[config.mk]
export PLATFORM = ihp-sg13g2
export DESIGN_NAME = theremin_led_fader
export DESIGN_NICKNAME = d
export VERILOG_FILES = /design/src/rtl/theremin_led_fader.sv
export SDC_FILE = /design/constraint.sdc
export NUM_CORES = 1
export LEC_CHECK = 0
export BUFFER_PORTS_ARGS = -buffer_cell sg13g2_buf_4
export CAP_MARGIN = 15
export CORE_AREA = 18 18 190 176
export CTS_CLUSTER_DIAMETER = 100
export DETAILED_ROUTE_END_ITERATION = 10
export DIE_AREA = 0 0 208 194
export MAX_ROUTING_LAYER = Metal4
export PLACE_DENSITY_LB_ADDON = 0.1
export RECOVER_POWER = 25
export REMOVE_ABC_BUFFERS = 1
export SYNTH_ARGS = -nofsm -noshare
export SYNTH_HDL_FRONTEND = slang
export SYNTH_SLANG_ARGS = --single-unit
[constraint.sdc]
create_clock -name CLK -period 1.5 [get_ports CLK]
set_input_delay 0 -clock CLK [delete_from_list [all_inputs] [get_ports CLK]]
set_output_delay 0 -clock CLK [all_outputs]
set_load 0.02 [all_outputs]
[src/rtl/theremin_led_fader.sv]
// Ramps backlight brightness and two RGB LED colours toward software-loaded targets, one LSB per step.
// Optional THEREMIN_FADER_DONE_IRQ_EN adds a one-cycle DONE_IRQ pulse when a fade completes on its own.
module theremin_led_fader #(
  parameter int PRESCALE = 37500,
  parameter int RATE_W   = 8
) (
  input  logic              CLK,
  input  logic              RESET,
  input  logic              LOAD,
  input  logic [7:0]        TARGET_BRIGHTNESS,
  input  logic [11:0]       TARGET_COLOR0,
  input  logic [11:0]       TARGET_COLOR1,
  input  logic [RATE_W-1:0] FADE_RATE,
  output logic [7:0]        BACKLIGHT_BRIGHTNESS,
  output logic [11:0]       RGB_LED_COLOR0,
  output logic [11:0]       RGB_LED_COLOR1,
`ifdef THEREMIN_FADER_DONE_IRQ_EN
  output logic              DONE_IRQ,
`endif
  output logic              BUSY
);
  localparam logic [15:0] PMAX = 16'(PRESCALE - 1);

  typedef enum logic {IDLE, FADE} state_t;

  state_t                r_state;
  logic [7:0]            r_tb;
  logic [5:0][3:0]       r_tn;
  logic [RATE_W-1:0]     r_rate;
  logic [RATE_W-1:0]     r_cnt;
  logic [15:0]           r_pre;
  logic                  r_irq;

  logic [5:0][3:0]       w_cur;
  logic [5:0][3:0]       w_nn;
  logic [7:0]            w_nb;
  logic                  w_tick, w_step, w_done, w_same;

  function automatic logic [7:0] toward8(input logic [7:0] c, input logic [7:0] t);
    return (c < t) ? c + 8'd1 : (c > t) ? c - 8'd1 : c;
  endfunction

  function automatic logic [3:0] toward4(input logic [3:0] c, input logic [3:0] t);
    return (c < t) ? c + 4'd1 : (c > t) ? c - 4'd1 : c;
  endfunction

  assign w_cur = {RGB_LED_COLOR1, RGB_LED_COLOR0};
  assign w_nb  = toward8(BACKLIGHT_BRIGHTNESS, r_tb);

  for (genvar i = 0; i < 6; i++) begin : g_nib
    assign w_nn[i] = toward4(w_cur[i], r_tn[i]);
  end

  assign w_tick = (r_pre == PMAX);
  assign w_step = w_tick && (r_cnt == r_rate - 1'b1);
  assign w_done = (w_nb == r_tb) && (w_nn == r_tn);
  assign w_same = (TARGET_BRIGHTNESS == BACKLIGHT_BRIGHTNESS) &&
                  ({TARGET_COLOR1, TARGET_COLOR0} == {RGB_LED_COLOR1, RGB_LED_COLOR0});

  assign BUSY = (r_state == FADE);
`ifdef THEREMIN_FADER_DONE_IRQ_EN
  assign DONE_IRQ = r_irq;
`endif

  always_ff @(posedge CLK) begin
    if (RESET) begin
      r_state              <= IDLE;
      r_tb                 <= '0;
      r_tn                 <= '0;
      r_rate               <= '0;
      r_cnt                <= '0;
      r_pre                <= '0;
      r_irq                <= 1'b0;
      BACKLIGHT_BRIGHTNESS <= '0;
      RGB_LED_COLOR0       <= '0;
      RGB_LED_COLOR1       <= '0;
    end else begin
      r_irq <= 1'b0;
      if (LOAD) begin
        // LOAD always restarts timing; a coincident step is dropped
        r_tb   <= TARGET_BRIGHTNESS;
        r_tn   <= {TARGET_COLOR1, TARGET_COLOR0};
        r_rate <= FADE_RATE;
        r_pre  <= '0;
        r_cnt  <= '0;
        if (FADE_RATE == '0) begin
          BACKLIGHT_BRIGHTNESS <= TARGET_BRIGHTNESS;
          RGB_LED_COLOR0       <= TARGET_COLOR0;
          RGB_LED_COLOR1       <= TARGET_COLOR1;
          r_state              <= IDLE;
        end else if (w_same) begin
          r_state <= IDLE;
        end else begin
          r_state <= FADE;
        end
      end else begin
        case (r_state)
          IDLE: begin
            r_pre <= '0;
            r_cnt <= '0;
          end
          FADE: begin
            if (w_tick) begin
              r_pre <= '0;
              if (w_step) begin
                r_cnt                <= '0;
                BACKLIGHT_BRIGHTNESS <= w_nb;
                {RGB_LED_COLOR1, RGB_LED_COLOR0} <= w_nn;
                if (w_done) begin
                  r_state <= IDLE;
                  r_irq   <= 1'b1;
                end
              end else begin
                r_cnt <= r_cnt + 1'b1;
              end
            end else begin
              r_pre <= r_pre + 16'd1;
            end
          end
          default: r_state <= IDLE;
        endcase
      end
    end
  end
endmodule

# == Word-level counts from Yosys, hierarchy flattened ==
# Cells that the tools add are included.
# totals
reg_bits,97
latch_bits,0
ram_bits,0
mem_bits_ro,0
mem_count,0
# op_classes
addsub,17
n_mul,0
div,0
order_cmp,14
n_eq_ne,8
shifts,0
muxes,41
bitwise,1
reduce_logical,9
# op_table
op,count
2-to-1 mux 12 bit,10
2-to-1 mux 8 bit,9
== test 24 bit,2
2-to-1 mux 4 bit,12
case mux 16 bit (2 select lines),1
adder 4 x 1 -> 4 bit (second input constant),6
== test 8 bit,3
greater-than comparator 4 bit,6
< comparator 4 bit,6
subtractor 4 x 1 -> 4 bit (second input constant),6
adder 16 x 1 -> 16 bit (second input constant),1
adder 8 x 1 -> 8 bit (second input constant),2
== test 16 bit (second input constant),1
2-to-1 mux 16 bit,1
case mux 8 bit (2 select lines),1
subtractor 8 x 1 -> 8 bit (second input constant),2
greater-than comparator 8 bit,1
zero test 8 bit,1
< comparator 8 bit,1
2-to-1 mux 1 bit,7
nonzero test 2 bit,3
!= test 2 x 1 -> 1 bit (second input constant),2
AND reduction 4 bit,1
logical AND 1 bit,3
2 further kinds,2

# == Longest topological paths before layout ==
# Gate-level depths: netlist of the first run.
# logic_depth
depth_word,10
depth_mapped,12
ltp_nobuf,9

# == Worst setup path after synthesis of the first run ==
# Ideal clock, no wire load.
# synth_path
path_type,reg-to-reg
start,register BACKLIGHT_BRIGHTNESS[4]
end,register BACKLIGHT_BRIGHTNESS[7]
t_arrival_ps,1496
required_time_ps,1374
setup_slack_ps,-122
path_stages_with_launch,12
n_path_buf,3
path_cell_list,dfrbpq_1 > buf_8 > xnor2_1 > nand4_1 > a21o_1 > buf_4 > and2_1 > buf_4 > xnor2_1 > or4_1 > a21o_1 > a21oi_1
# synth_via
elab_chain_cells,7
word_cells_on_any_way,10
# synth_rtl
element,line_no,rtl
start: declaration,14,"output logic [7:0] BACKLIGHT_BRIGHTNESS,"
start signal: assignment,107,BACKLIGHT_BRIGHTNESS <= w_nb;
subtractor 8 x 1 -> 8 bit or greater-than comparator 8 bit (tied branches),40,return (c < t) ? c + 8'd1 : (c > t) ? c - 8'd1 : c;
2-to-1 mux 8 bit,40,
2-to-1 mux 8 bit *,40,
2-to-1 mux 8 bit *,105,if (w_step) begin
2-to-1 mux 8 bit *,103,if (w_tick) begin
2-to-1 mux 8 bit *,97,case (r_state)
2-to-1 mux 8 bit *,79,if (LOAD) begin
# Every way passes the cells marked *; elsewhere a longest branch is shown, timed or not. The select of a mux whose other input is x is not followed.
# A chain may end at the register's enable or synchronous reset.

# == Worst setup path in the final report of the first run ==
# layout_path
start,register r_rate[2]
end,register RGB_LED_COLOR0[7]
# layout_via
elab_chain_cells,5
# layout_rtl
element,line_no,rtl
start: declaration,29,logic [RATE_W-1:0] r_rate;
start signal: assignment,70,r_rate <= '0;
start signal: assignment,83,r_rate <= FADE_RATE;
subtractor 8 x 1 -> 8 bit,55,assign w_step = w_tick && (r_cnt == r_rate - 1'b1);
== test 8 bit,55,
logical AND 1 bit,55,
nonzero test 2 bit (no source line),--,
AND reduction 4 bit (no source line),--,
end signal: assignment,108,"{RGB_LED_COLOR1, RGB_LED_COLOR0} <= w_nn;"
end: declaration,15,"output logic [11:0] RGB_LED_COLOR0,"
# Every way passes these cells.

==> summary.txt, run 1 <==
Critical path
  • Required @ worst endpoint: 1.67 ns
  • Critical Path AT: 1.93 ns
  • Critical Path Max Stage Delay: 0.20 ns
  • Crit Path Class: reg -> reg
  • Nature of the critical path endpoint: flop
  • CP cell instances: nor4_2 > buf_2 > buf_1 > buf_1 > xnor2_1 > a22oi_1 > and4_1 > a21oi_2 > buf_4 > buf_8 > buf_2 > o21ai_1 > a221oi_1 > nor2_1
  • CP Launch Type: flop
  • CP delay by family, top: buffers and inverters
  • Slowest CP cell: and4_1
  • CP max FO: 8
  • Buf+Inv Stages, Crit Path: 6

Die
  • I/O pin total: 76
  • Row cnt: 41
  • Chip height: 194 um
  • DIE AREA: 40400 um^2
  • # Taps: 0
  • Initial Util: 0.532
  • Core ar.: 26600 um^2
  • Die extent in x: 208 um

STA
  • Fin. Hold Viols: 0
  • Fmax: 568 MHz
  • Max-fanout violation count: 1
  • Part of the cycle the worst path needs: 1.17
  • Worst setup margin: -0.259 ns
  • Clock skew: 0.00450 ns
  • Final min period: 1.76 ns
  • Setup violators final: 33
  • Final hold slack: 0.0708 ns
  • Final slew viol count: 0
  • Slew Limit Headroom: 0.875
  • Least-Margin Pin Slew: 0.314 ns
  • RSZ-0062 raised after global routing: true

Route
  • Initial DRC Count: 584
  • Vias: 9145
  • Post-DRT Antenna Nets: 0
  • Pre-antenna DRT Iters: 5
  • Via-to-Cell Ratio: 5.62
  • Drt wl/cell: 22.2 um
  • Total wire length: 36100 um
  • # DRC: 0

GRT
  • Largest net degree at the start of global routing: 17
  • Vias in the first global route: 9180
  • Initial antenna violation count: 0
  • Grt ovf: 0
  • Tot GR Track Use: 0.168
  • First-pass GRT wire length: 56900 um

Pwr
  • Total power: 6.97 mW
  • VDD IR-drop max: 19.8 mV
  • Power per cell area: 348 nW/um^2
  • Leak: 531 nW

Final layout
  • Layout overhead on the synthesized area: 42.0%
  • Final #Nets: 1657
  • Area of the multi-input gates: 8390 um^2
  • Fill count: 1306
  • Commonest non-fill, non-tap cells in the layout: 366 x buf_1, 135 x nand2_1, 108 x a21oi_1, 97 x tiehi, 90 x dfrbpq_1
  • Fraction of layout cells with a size suffix above 1: 0.115
  • FF+latch area: 4760 um^2
  • Most common cell after layout, fill and taps aside: buf_1
  • Ant diodes: 0
  • Final std cells w/o fill: 1627

Place
  • Inst Count DP: 1533
  • RD Place Congestion: 0.645
  • I/O Buffers: 75
  • Pre-CTS WS: -0.280 ns
  • Post-DP HPWL: 27700 um

Clock tree
  • Clock sinks: 97
  • CTS tree: done
  • CTS H-tree lvls: 4
  • Clock buffer count from CTS: 17
  • CTS Buffer Depth: 2
  • Later-pin clock latency in the skew report: 0.30 ns
  • Reg clk slew, reported paths: 0.03 ns
  • Clock root cell: buf_8

Worst hold path
  • Hold WC Path Type: in -> reg

Run
  • Maxcap violations: 0

Logic synthesis
  • Area share of the leading cell type in the synthesized netlist: 0.337
  • Synth top area cells: dfrbpq_1 34%, a21oi_1 7.3%, nand2_1 7.1%
  • Post-synthesis sequential area ratio: 0.337
  • Mapped Area: 14100 um^2
  • Seq cells post-synth: 97
  • Top_reg_cell synth: dfrbpq_1
  • Leading area contributor after synthesis: dfrbpq_1
  • Unique masters post-synth: 36
  • Mapped Avg Cell Area: 13.4 um^2
  • Yosys warning total: 1
  • Synth Instances: 1050

Run status
  • Status: finished, violations left
  • Failing checks: fanout limit, setup timing
==> registers in the layout (all words and copies together) (netlist names) <==
name	flops
RGB_LED_COLOR0	12
r_rate	8
r_tn	24
r_pre	16
BACKLIGHT_BRIGHTNESS	8
r_cnt	8
RGB_LED_COLOR1	12
BUSY	1
r_tb	8
==> cell usage after synthesis, drive strengths merged (27+ instances only) <==
library cell	n
a21oi	118
a22oi	38
and2	30
buf	89
dfrbpq	97
inv	34
nand2	139
nand2b	40
nor2	80
nor2b	39
o21ai	81
xnor2	56
xor2	27
==> final cells by class <==
cell class              instances  area share
tie cells                      97      0.0351
clock inverters                15     0.00407
repair buffers                538       0.258
flip-flops and latches         97       0.238
inverters                      34     0.00923
clock buffers                  17      0.0374
multi-input cells             829       0.419
==> cell families after synthesis <==
kind of cell,after synthesis,share of synthesized area
compound gates,276,0.196
xor+xnor,83,0.0854
buf+inv,123,0.0780
flops,97,0.337
mux,13,0.0167
other cells,1,0.000514
simple gates,457,0.286
==> through the flow <==
step	cell area [um^2]	setup TNS, ns	utilization
global placement	18100	-5.07	0.680
detailed placement	18100	-6.30	0.680
global route	20000	-11.00	0.755
floorplan	13900	-20.63	-
CTS	19900	-5.41	0.749
finish	20000	-6.60	0.755
==> what timing repair did <==
action	in CTS	in global routing
setup buffers	10	10
hold buffers	44	0
resized for setup	32	30
endpoints found under the hold margin	63	0
setup endpoints to repair	35	44
pin swaps	21	31
==> power breakdown <==
part / switching, mW / internal [mW] / total, mW
registers: 0.0349 / 3.57 / 3.61
clock network: 0.865 / 1.63 / 2.49
logic: 0.451 / 0.416 / 0.868
==> metal layers <==
| layer | global-route usage | routed length, um | vias to the layer above |
|---|---|---|---|
| Metal1 | - | - | 4751 |
| Metal2 | 0.295 | 18600 | 4111 |
| Metal3 | 0.197 | 15800 | 283 |
| Metal4 | 0.00266 | 1660 | 0 |
| Metal5 | - | 0 | - |
==> worst paths after layout <==
| path | startpoint | to | slack (ns) | depth (start not counted) |
|---|---|---|---|---|
| max reg2reg | r_rate[2] | RGB_LED_COLOR0[7] | -0.26 | 14 |
| max | r_rate[2] | RGB_LED_COLOR0[7] | -0.26 | 14 |
| min | LOAD | r_tn[15] | 0.07 | 4 |
| min reg2reg | r_tn[16] | r_tn[16] | 0.33 | 2 |
==> tightest hold or removal path, cell delays in order <==
cell,delay (ns)
buf_4,0.08
buf_2,0.14
nand2_1,0.05
a21oi_1,0.06
Power figures use the tool's default switching activity.
==> run 2, diff against run 1 <==
- PLACE_DENSITY: not set -> 0.83
- PLACE_DENSITY_LB_ADDON: 0.1 -> not set
==> summary.txt, run 2 (synthesis results as in run 1) <==
GRT
  • Tot GR Track Use: 0.178 (+0.0105)
  • Initial antenna violation count: 0 (unchanged)
  • Grt ovf: 0 (unchanged)
  • Largest net degree at the start of global routing: 17 (unchanged)
  • Vias in the first global route: 9250 (+0.76%)
  • First-pass GRT wire length: 60200 um (+5.8%)

Die
  • Die extent in x: 208 um (unchanged)
  • Chip height: 194 um (unchanged)
  • Initial Util: 0.532 (unchanged)
  • # Taps: 0 (unchanged)
  • DIE AREA: 40400 um^2 (unchanged)
  • Row cnt: 41 (unchanged)
  • Core ar.: 26600 um^2 (unchanged)
  • I/O pin total: 76 (unchanged)

Place
  • Post-DP HPWL: 28300 um (+2.2%)
  • Area after DPL: 17900 um^2 (-0.72%)
  • I/O Buffers: 75 (unchanged)
  • RD Place Congestion: 0.644 (-0.17%)

Critical path
  • Required @ worst endpoint: 1.64 ns (-0.03 ns)
  • Critical Path Max Stage Delay: 0.22 ns (+0.02 ns)
  • Nature of the critical path endpoint: flop
  • CP delay by family, top: simple AND/OR/NAND/NOR gates
  • CP max FO: 8 (unchanged)
  • Slowest CP cell: a221oi_1
  • Buf+Inv Stages, Crit Path: 4 (-2)
  • Critical Path AT: 2.00 ns (+0.07 ns)
  • Crit Path Class: reg -> reg
  • CP cell instances: nor4_2 > buf_2 > a221oi_1 > nand3b_1 > and4_2 > a21oi_2 > buf_2 > buf_8 > buf_16 > a21oi_2 > a221oi_1
  • CP Launch Type: flop

Final layout
  • Post-layout instance area: 20200 um^2 (+0.98%)
  • Fraction of layout cells with a size suffix above 1: 0.148 (+0.0332)
  • Top flop regs: r_tn: 24 flops, r_pre: 16 flops
  • Final #Nets: 1637 (-1.2%)
  • Max reg flops: 24 (unchanged)
  • Post-layout util: 0.762 (+0.00738)
  • Ant diodes: 0 (unchanged)
  • Commonest non-fill, non-tap cells in the layout: 336 x buf_1, 132 x nand2_1, 97 x tiehi, 96 x a21oi_1, 84 x dfrbpq_1
  • Most flops, register: r_tn
  • Most common cell after layout, fill and taps aside: buf_1
  • Fill count: 1066 (-18%)
  • Layout overhead on the synthesized area: 43.4%

STA
  • Max-fanout violation count: 1 (unchanged)
  • RSZ-0062 raised after global routing: true
  • Worst setup margin: -0.365 ns (-0.106 ns)
  • Fmax: 536 MHz (-5.7%)
  • Setup violators final: 41 (+24%)
  • Slew Limit Headroom: 0.888 (+0.0130)
  • Final slew viol count: 0 (unchanged)
  • Part of the cycle the worst path needs: 1.24 (+0.0704)
  • Total Neg Setup Slack: -9.63 ns (-3.04 ns)
  • Clock skew: 0.0154 ns (+0.0109 ns)
  • Least-Margin Pin Slew: 0.281 ns (-0.0325 ns)
  • Final min period: 1.86 ns (+0.106 ns)
  • Fin. Hold Viols: 0 (unchanged)

Clock tree
  • Clock sinks: 97 (unchanged)
  • CTS H-tree lvls: 4 (unchanged)
  • Reg clk slew, reported paths: 0.03 ns (about the same)
  • CTS Buffer Depth: 2 (unchanged)
  • Clock root cell: buf_8
  • Clock buffer count from CTS: 17 (unchanged)
  • Later-pin clock latency in the skew report: 0.31 ns (about the same)
  • CTS tree: done

Route
  • Total wire length: 42200 um (+17%)
  • Vias: 10200 (+12%)
  • Via-to-Cell Ratio: 6.37 (+13%)
  • Initial DRC Count: 1048 (+79%)
  • # DRC: 0 (unchanged)
  • Drt wl/cell: 26.3 um (+19%)
  • Pre-antenna DRT Iters: 5 (unchanged)
  • Post-DRT Antenna Nets: 0 (unchanged)

Worst hold path
  • Hold WC Path Type: in -> reg

Pwr
  • Power per cell area: 346 nW/um^2 (-0.37%)
  • Comb pwr share: 0.128 (+0.003)
  • Clock network fraction of total power: 0.357 (about the same)
  • VDD IR-drop max: 9.75 mV (-51%)
  • Switching part of the total: 0.200 (+0.00604)
  • Switch Pwr: 1.40 mW (+3.7%)
  • Flop pwr share: 0.515 (-0.003)
  • Leak: 564 nW (+6.2%)
  • Internal: 5.61 mW (-0.15%)

Run status
  • Failing checks: fanout limit, setup timing
  • Status: finished, violations left

Run
  • Maxcap violations: 0 (unchanged)
==> run 2: worst paths after layout <==
check / to / slack (ns) / depth (start not counted) / from
max: RGB_LED_COLOR1[0] / -0.36 / 11 / r_rate[1]
min: r_tn[18] / 0.20 / 4 / LOAD
max reg2reg: RGB_LED_COLOR1[0] / -0.36 / 11 / r_rate[1]
min reg2reg: r_tn[4] / 0.33 / 2 / r_tn[4]
==> run 2: stage by stage <==
step,hold slack [ns],power [mW],setup WS (ns),instances
6_report,0.202,7.01,-0.365,1607
3_3_place_gp,0.174,4.33,-0.230,1506
5_1_grt,0.174,7.20,-0.446,1607
3_5_place_dp,0.176,4.36,-0.267,1506
2_1_floorplan,0.0527,4.00,-0.728,1057
4_1_cts,0.00517,6.93,-0.212,1591
==> run 2: repair_timing <==
action	in CTS	in global routing
hold buffers	42	1
endpoints found under the setup margin	40	44
pin swaps	34	54
hold endpoints to repair	68	3
resized for setup	52	67
setup buffers	12	16
==> run 2: worst min-delay path, stage by stage <==
cell	delay, ns
buf_1	0.15
buf_1	0.21
nand2_1	0.06
a21oi_1	0.05
==> run 2: cell type report <==
type	count	area [um^2]	area share
sequential	97	4780	0.236
timing repair buffer	518	5170	0.255
clock inverter	15	81.6	0.00403
clock buffer	17	749	0.0370
multi-input combinational	829	8570	0.424
tie	97	704	0.0348
inverter	34	185	0.00914
==> run 2: power by group through the flow <==
stage	Sequential, mW	Combinational, mW	Clock [mW]
3_5_place_dp	3.64	0.721	0
5_1_grt	3.61	0.968	2.62
3_3_place_gp	3.63	0.701	0
4_1_cts	3.60	0.811	2.52
6_report	3.61	0.898	2.50
2_1_floorplan	3.64	0.364	0
==> run 2: metal layers <==
| metal | vias up | track usage | routed length [um] |
|---|---|---|---|
| Metal5 | - | - | 0 |
| Metal1 | 4710 | - | - |
| Metal2 | 4624 | 0.330 | 19500 |
| Metal3 | 907 | 0.187 | 17100 |
| Metal4 | 0 | 0.0152 | 5650 |
==> run 3, diff against run 2 <==
- CTS_CLUSTER_SIZE: not set -> 4
- SETUP_SLACK_MARGIN: not set -> 0.1
==> summary.txt, run 3 (synthesis results as in run 1) <==
GRT
  • First-pass GRT wire length: 60600 um (+0.71%)
  • Initial antenna violation count: 0 (unchanged)
  • Grt ovf: 0 (unchanged)
  • Largest net degree at the start of global routing: 17 (unchanged)
  • Vias in the first global route: 9263 (+0.14%)
  • Tot GR Track Use: 0.179 (+0.00142)

Critical path
  • Required @ worst endpoint: 1.68 ns (+0.04 ns)
  • CP Launch Type: flop
  • Crit Path Class: reg -> reg
  • Critical path startpoint: r_rate[1]
  • Reg-to-Reg End: RGB_LED_COLOR1[11]
  • Setup crit end: RGB_LED_COLOR1[11]
  • Flop-to-flop setup slack: -0.23 ns (+0.13 ns)
  • Critical Path AT: 1.91 ns (-0.09 ns)
  • Register-to-Register Path Depth: 12 (+1)
  • CP cell instances: nor4_2 > buf_2 > a221oi_1 > nand3b_1 > and4_2 > a21oi_2 > buf_8 > buf_4 > o21ai_1 > a22oi_1 > a21oi_1 > nor2_1
  • Reg2reg start: r_rate[1]
  • Slowest CP cell: nor4_2
  • Nature of the critical path endpoint: flop
  • Critical Path Max Stage Delay: 0.21 ns (about the same)
  • CP max FO: 8 (unchanged)

Place
  • RD Place Congestion: 0.644 (unchanged)
  • I/O Buffers: 75 (unchanged)
  • Inst Count DP: 1506 (unchanged)
  • Post-DP HPWL: 28300 um (unchanged)

Clock tree
  • Later-pin clock latency in the skew report: 0.31 ns (about the same)
  • CTS Buffer Depth: 2 (unchanged)
  • CTS H-tree lvls: 4 (unchanged)
  • Clock buffer count from CTS: 17 (unchanged)
  • Clock sinks: 97 (unchanged)
  • CTS tree: done
  • Reg clk slew, reported paths: 0.03 ns (about the same)
  • Clock root cell: buf_8

STA
  • Max-fanout violation count: 1 (unchanged)
  • Part of the cycle the worst path needs: 1.16 (-0.0869)
  • Slew Limit Headroom: 0.885 (-0.00253)
  • Final hold slack: 0.0247 ns (-0.178 ns)
  • Least-Margin Pin Slew: 0.288 ns (+0.00633 ns)
  • Clock skew: 0.0102 ns (-0.00520 ns)
  • Final slew viol count: 0 (unchanged)
  • Setup violators final: 36 (-12%)
  • Total Neg Setup Slack: -6.27 ns (+3.37 ns)
  • Fmax: 577 MHz (+7.5%)
  • Worst setup margin: -0.234 ns (+0.130 ns)
  • RSZ-0062 raised after global routing: true
  • Final min period: 1.73 ns (-0.130 ns)
  • Fin. Hold Viols: 0 (unchanged)

Final layout
  • Layout overhead on the synthesized area: 41.7%
  • Final #Nets: 1633 (-0.24%)
  • Area of the multi-input gates: 8490 um^2 (-1.0%)
  • Max reg flops: 24 (unchanged)
  • Ant diodes: 0 (unchanged)
  • Fill count: 1131 (+6.1%)
  • FF+latch area: 4770 um^2 (-0.15%)
  • Most common cell after layout, fill and taps aside: buf_1
  • Top flop regs: r_tn: 24 flops, r_pre: 16 flops
  • Final std cells w/o fill: 1603 (-0.25%)
  • Fraction of layout cells with a size suffix above 1: 0.136 (-0.0121)
  • Post-layout util: 0.753 (-0.00916)
  • Commonest non-fill, non-tap cells in the layout: 334 x buf_1, 133 x nand2_1, 103 x a21oi_1, 97 x tiehi, 88 x dfrbpq_1
  • Most flops, register: r_tn

Run status
  • Status: finished, violations left
  • Failing checks: fanout limit, setup timing

Pwr
  • Power per cell area: 348 nW/um^2 (+0.58%)
  • Total power: 6.96 mW (-0.63%)
  • VDD IR-drop max: 8.07 mV (-17%)
  • Leak: 566 nW (+0.36%)

Route
  • Routed length on Metal2: 19200 um (-1.8%)
  • Pre-antenna DRT Iters: 5 (unchanged)
  • Vias: 9719 (-5.1%)
  • Metal3 WL: 15900 um (-6.9%)
  • Drt wl/cell: 24.3 um (-7.4%)
  • # DRC: 0 (unchanged)
  • Initial DRC Count: 836 (-20%)
  • Post-DRT Antenna Nets: 0 (unchanged)
  • Via-to-Cell Ratio: 6.06 (-4.9%)
  • WL Metal4: 3970 um (-30%)
  • Total wire length: 39000 um (-7.6%)

Die
  • # Taps: 0 (unchanged)
  • DIE AREA: 40400 um^2 (unchanged)
  • Core ar.: 26600 um^2 (unchanged)
  • Initial Util: 0.532 (unchanged)
  • I/O pin total: 76 (unchanged)
  • Chip height: 194 um (unchanged)
  • Die extent in x: 208 um (unchanged)
  • Row cnt: 41 (unchanged)

Run
  • Maxcap violations: 0 (unchanged)

Worst hold path
  • Hold WC Path Type: in -> reg
[run 3: changes by cell type in the layout (fill, tap and decap cells not counted), moves of 3 or more]
cell      previous run  this run
dfrbpq_2            13         9
buf_8               23        17
a21oi_2             22        15
buf_4               76        79
dfrbpq_1            84        88
buf_2               40        43
a21oi_1             96       103
[run 3: final cells by class]
type	count	share of cell area
Clock buffer	17	0.0375
Clock inverter	15	0.00408
Inverter	34	0.00925
Multi-Input combinational cell	829	0.424
Sequential cell	97	0.238
Tie cell	97	0.0352
Timing Repair Buffer	514	0.251
[run 3: worst min-delay path by stage]
stage                startpoint                 endpoint  slack, ns  depth (start not counted)
5_1_grt                   RESET                 r_tn[13]      0.002                          3
3_3_place_gp              RESET        RGB_LED_COLOR1[6]       0.17                          2
2_1_floorplan             RESET  BACKLIGHT_BRIGHTNESS[1]       0.05                          1
4_1_cts        TARGET_COLOR0[2]        RGB_LED_COLOR0[2]     0.0005                          4
3_5_place_dp              RESET        RGB_LED_COLOR1[6]       0.18                          2
6_report       TARGET_COLOR0[2]        RGB_LED_COLOR0[2]       0.02                          4
[run 3: through the flow]
step           area (um^2)  worst slack (ns)
6_report             20000            -0.234
5_1_grt              20000            -0.317
4_1_cts              19800            -0.212
3_5_place_dp         17900            -0.267
3_3_place_gp         17900            -0.230
2_1_floorplan        13900            -0.728
[run 3: metal layers]
metal,part of all wire,global-route usage,up-vias
Metal1,-,-,4693
Metal2,0.49,0.335,4423
Metal3,0.41,0.188,603
Metal4,0.10,0.0128,0
Metal5,0,-,-
[run 3: what timing repair did]
action / CTS / global route
setup buffers: 13 / 10
endpoints found under the setup margin: 44 / 49
hold endpoints to repair: 68 / 0
hold buffers: 42 / 0
pin swaps: 41 / 29
resized for setup: 57 / 30
[run 3: worst max-delay path, delay by kind of cell (launching register included)]
| kind | cells | cell delay, ns |
|---|---|---|
| compound gates | 5 | 0.44 |
| buf+inv | 3 | 0.39 |
| flops | 1 | 0.19 |
| simple gates | 4 | 0.58 |
[run 3: where the power goes]
group          internal, mW  total (mW)  switching, mW
logic                 0.395       0.860          0.465
registers              3.57        3.61         0.0371
clock network          1.63        2.50          0.867
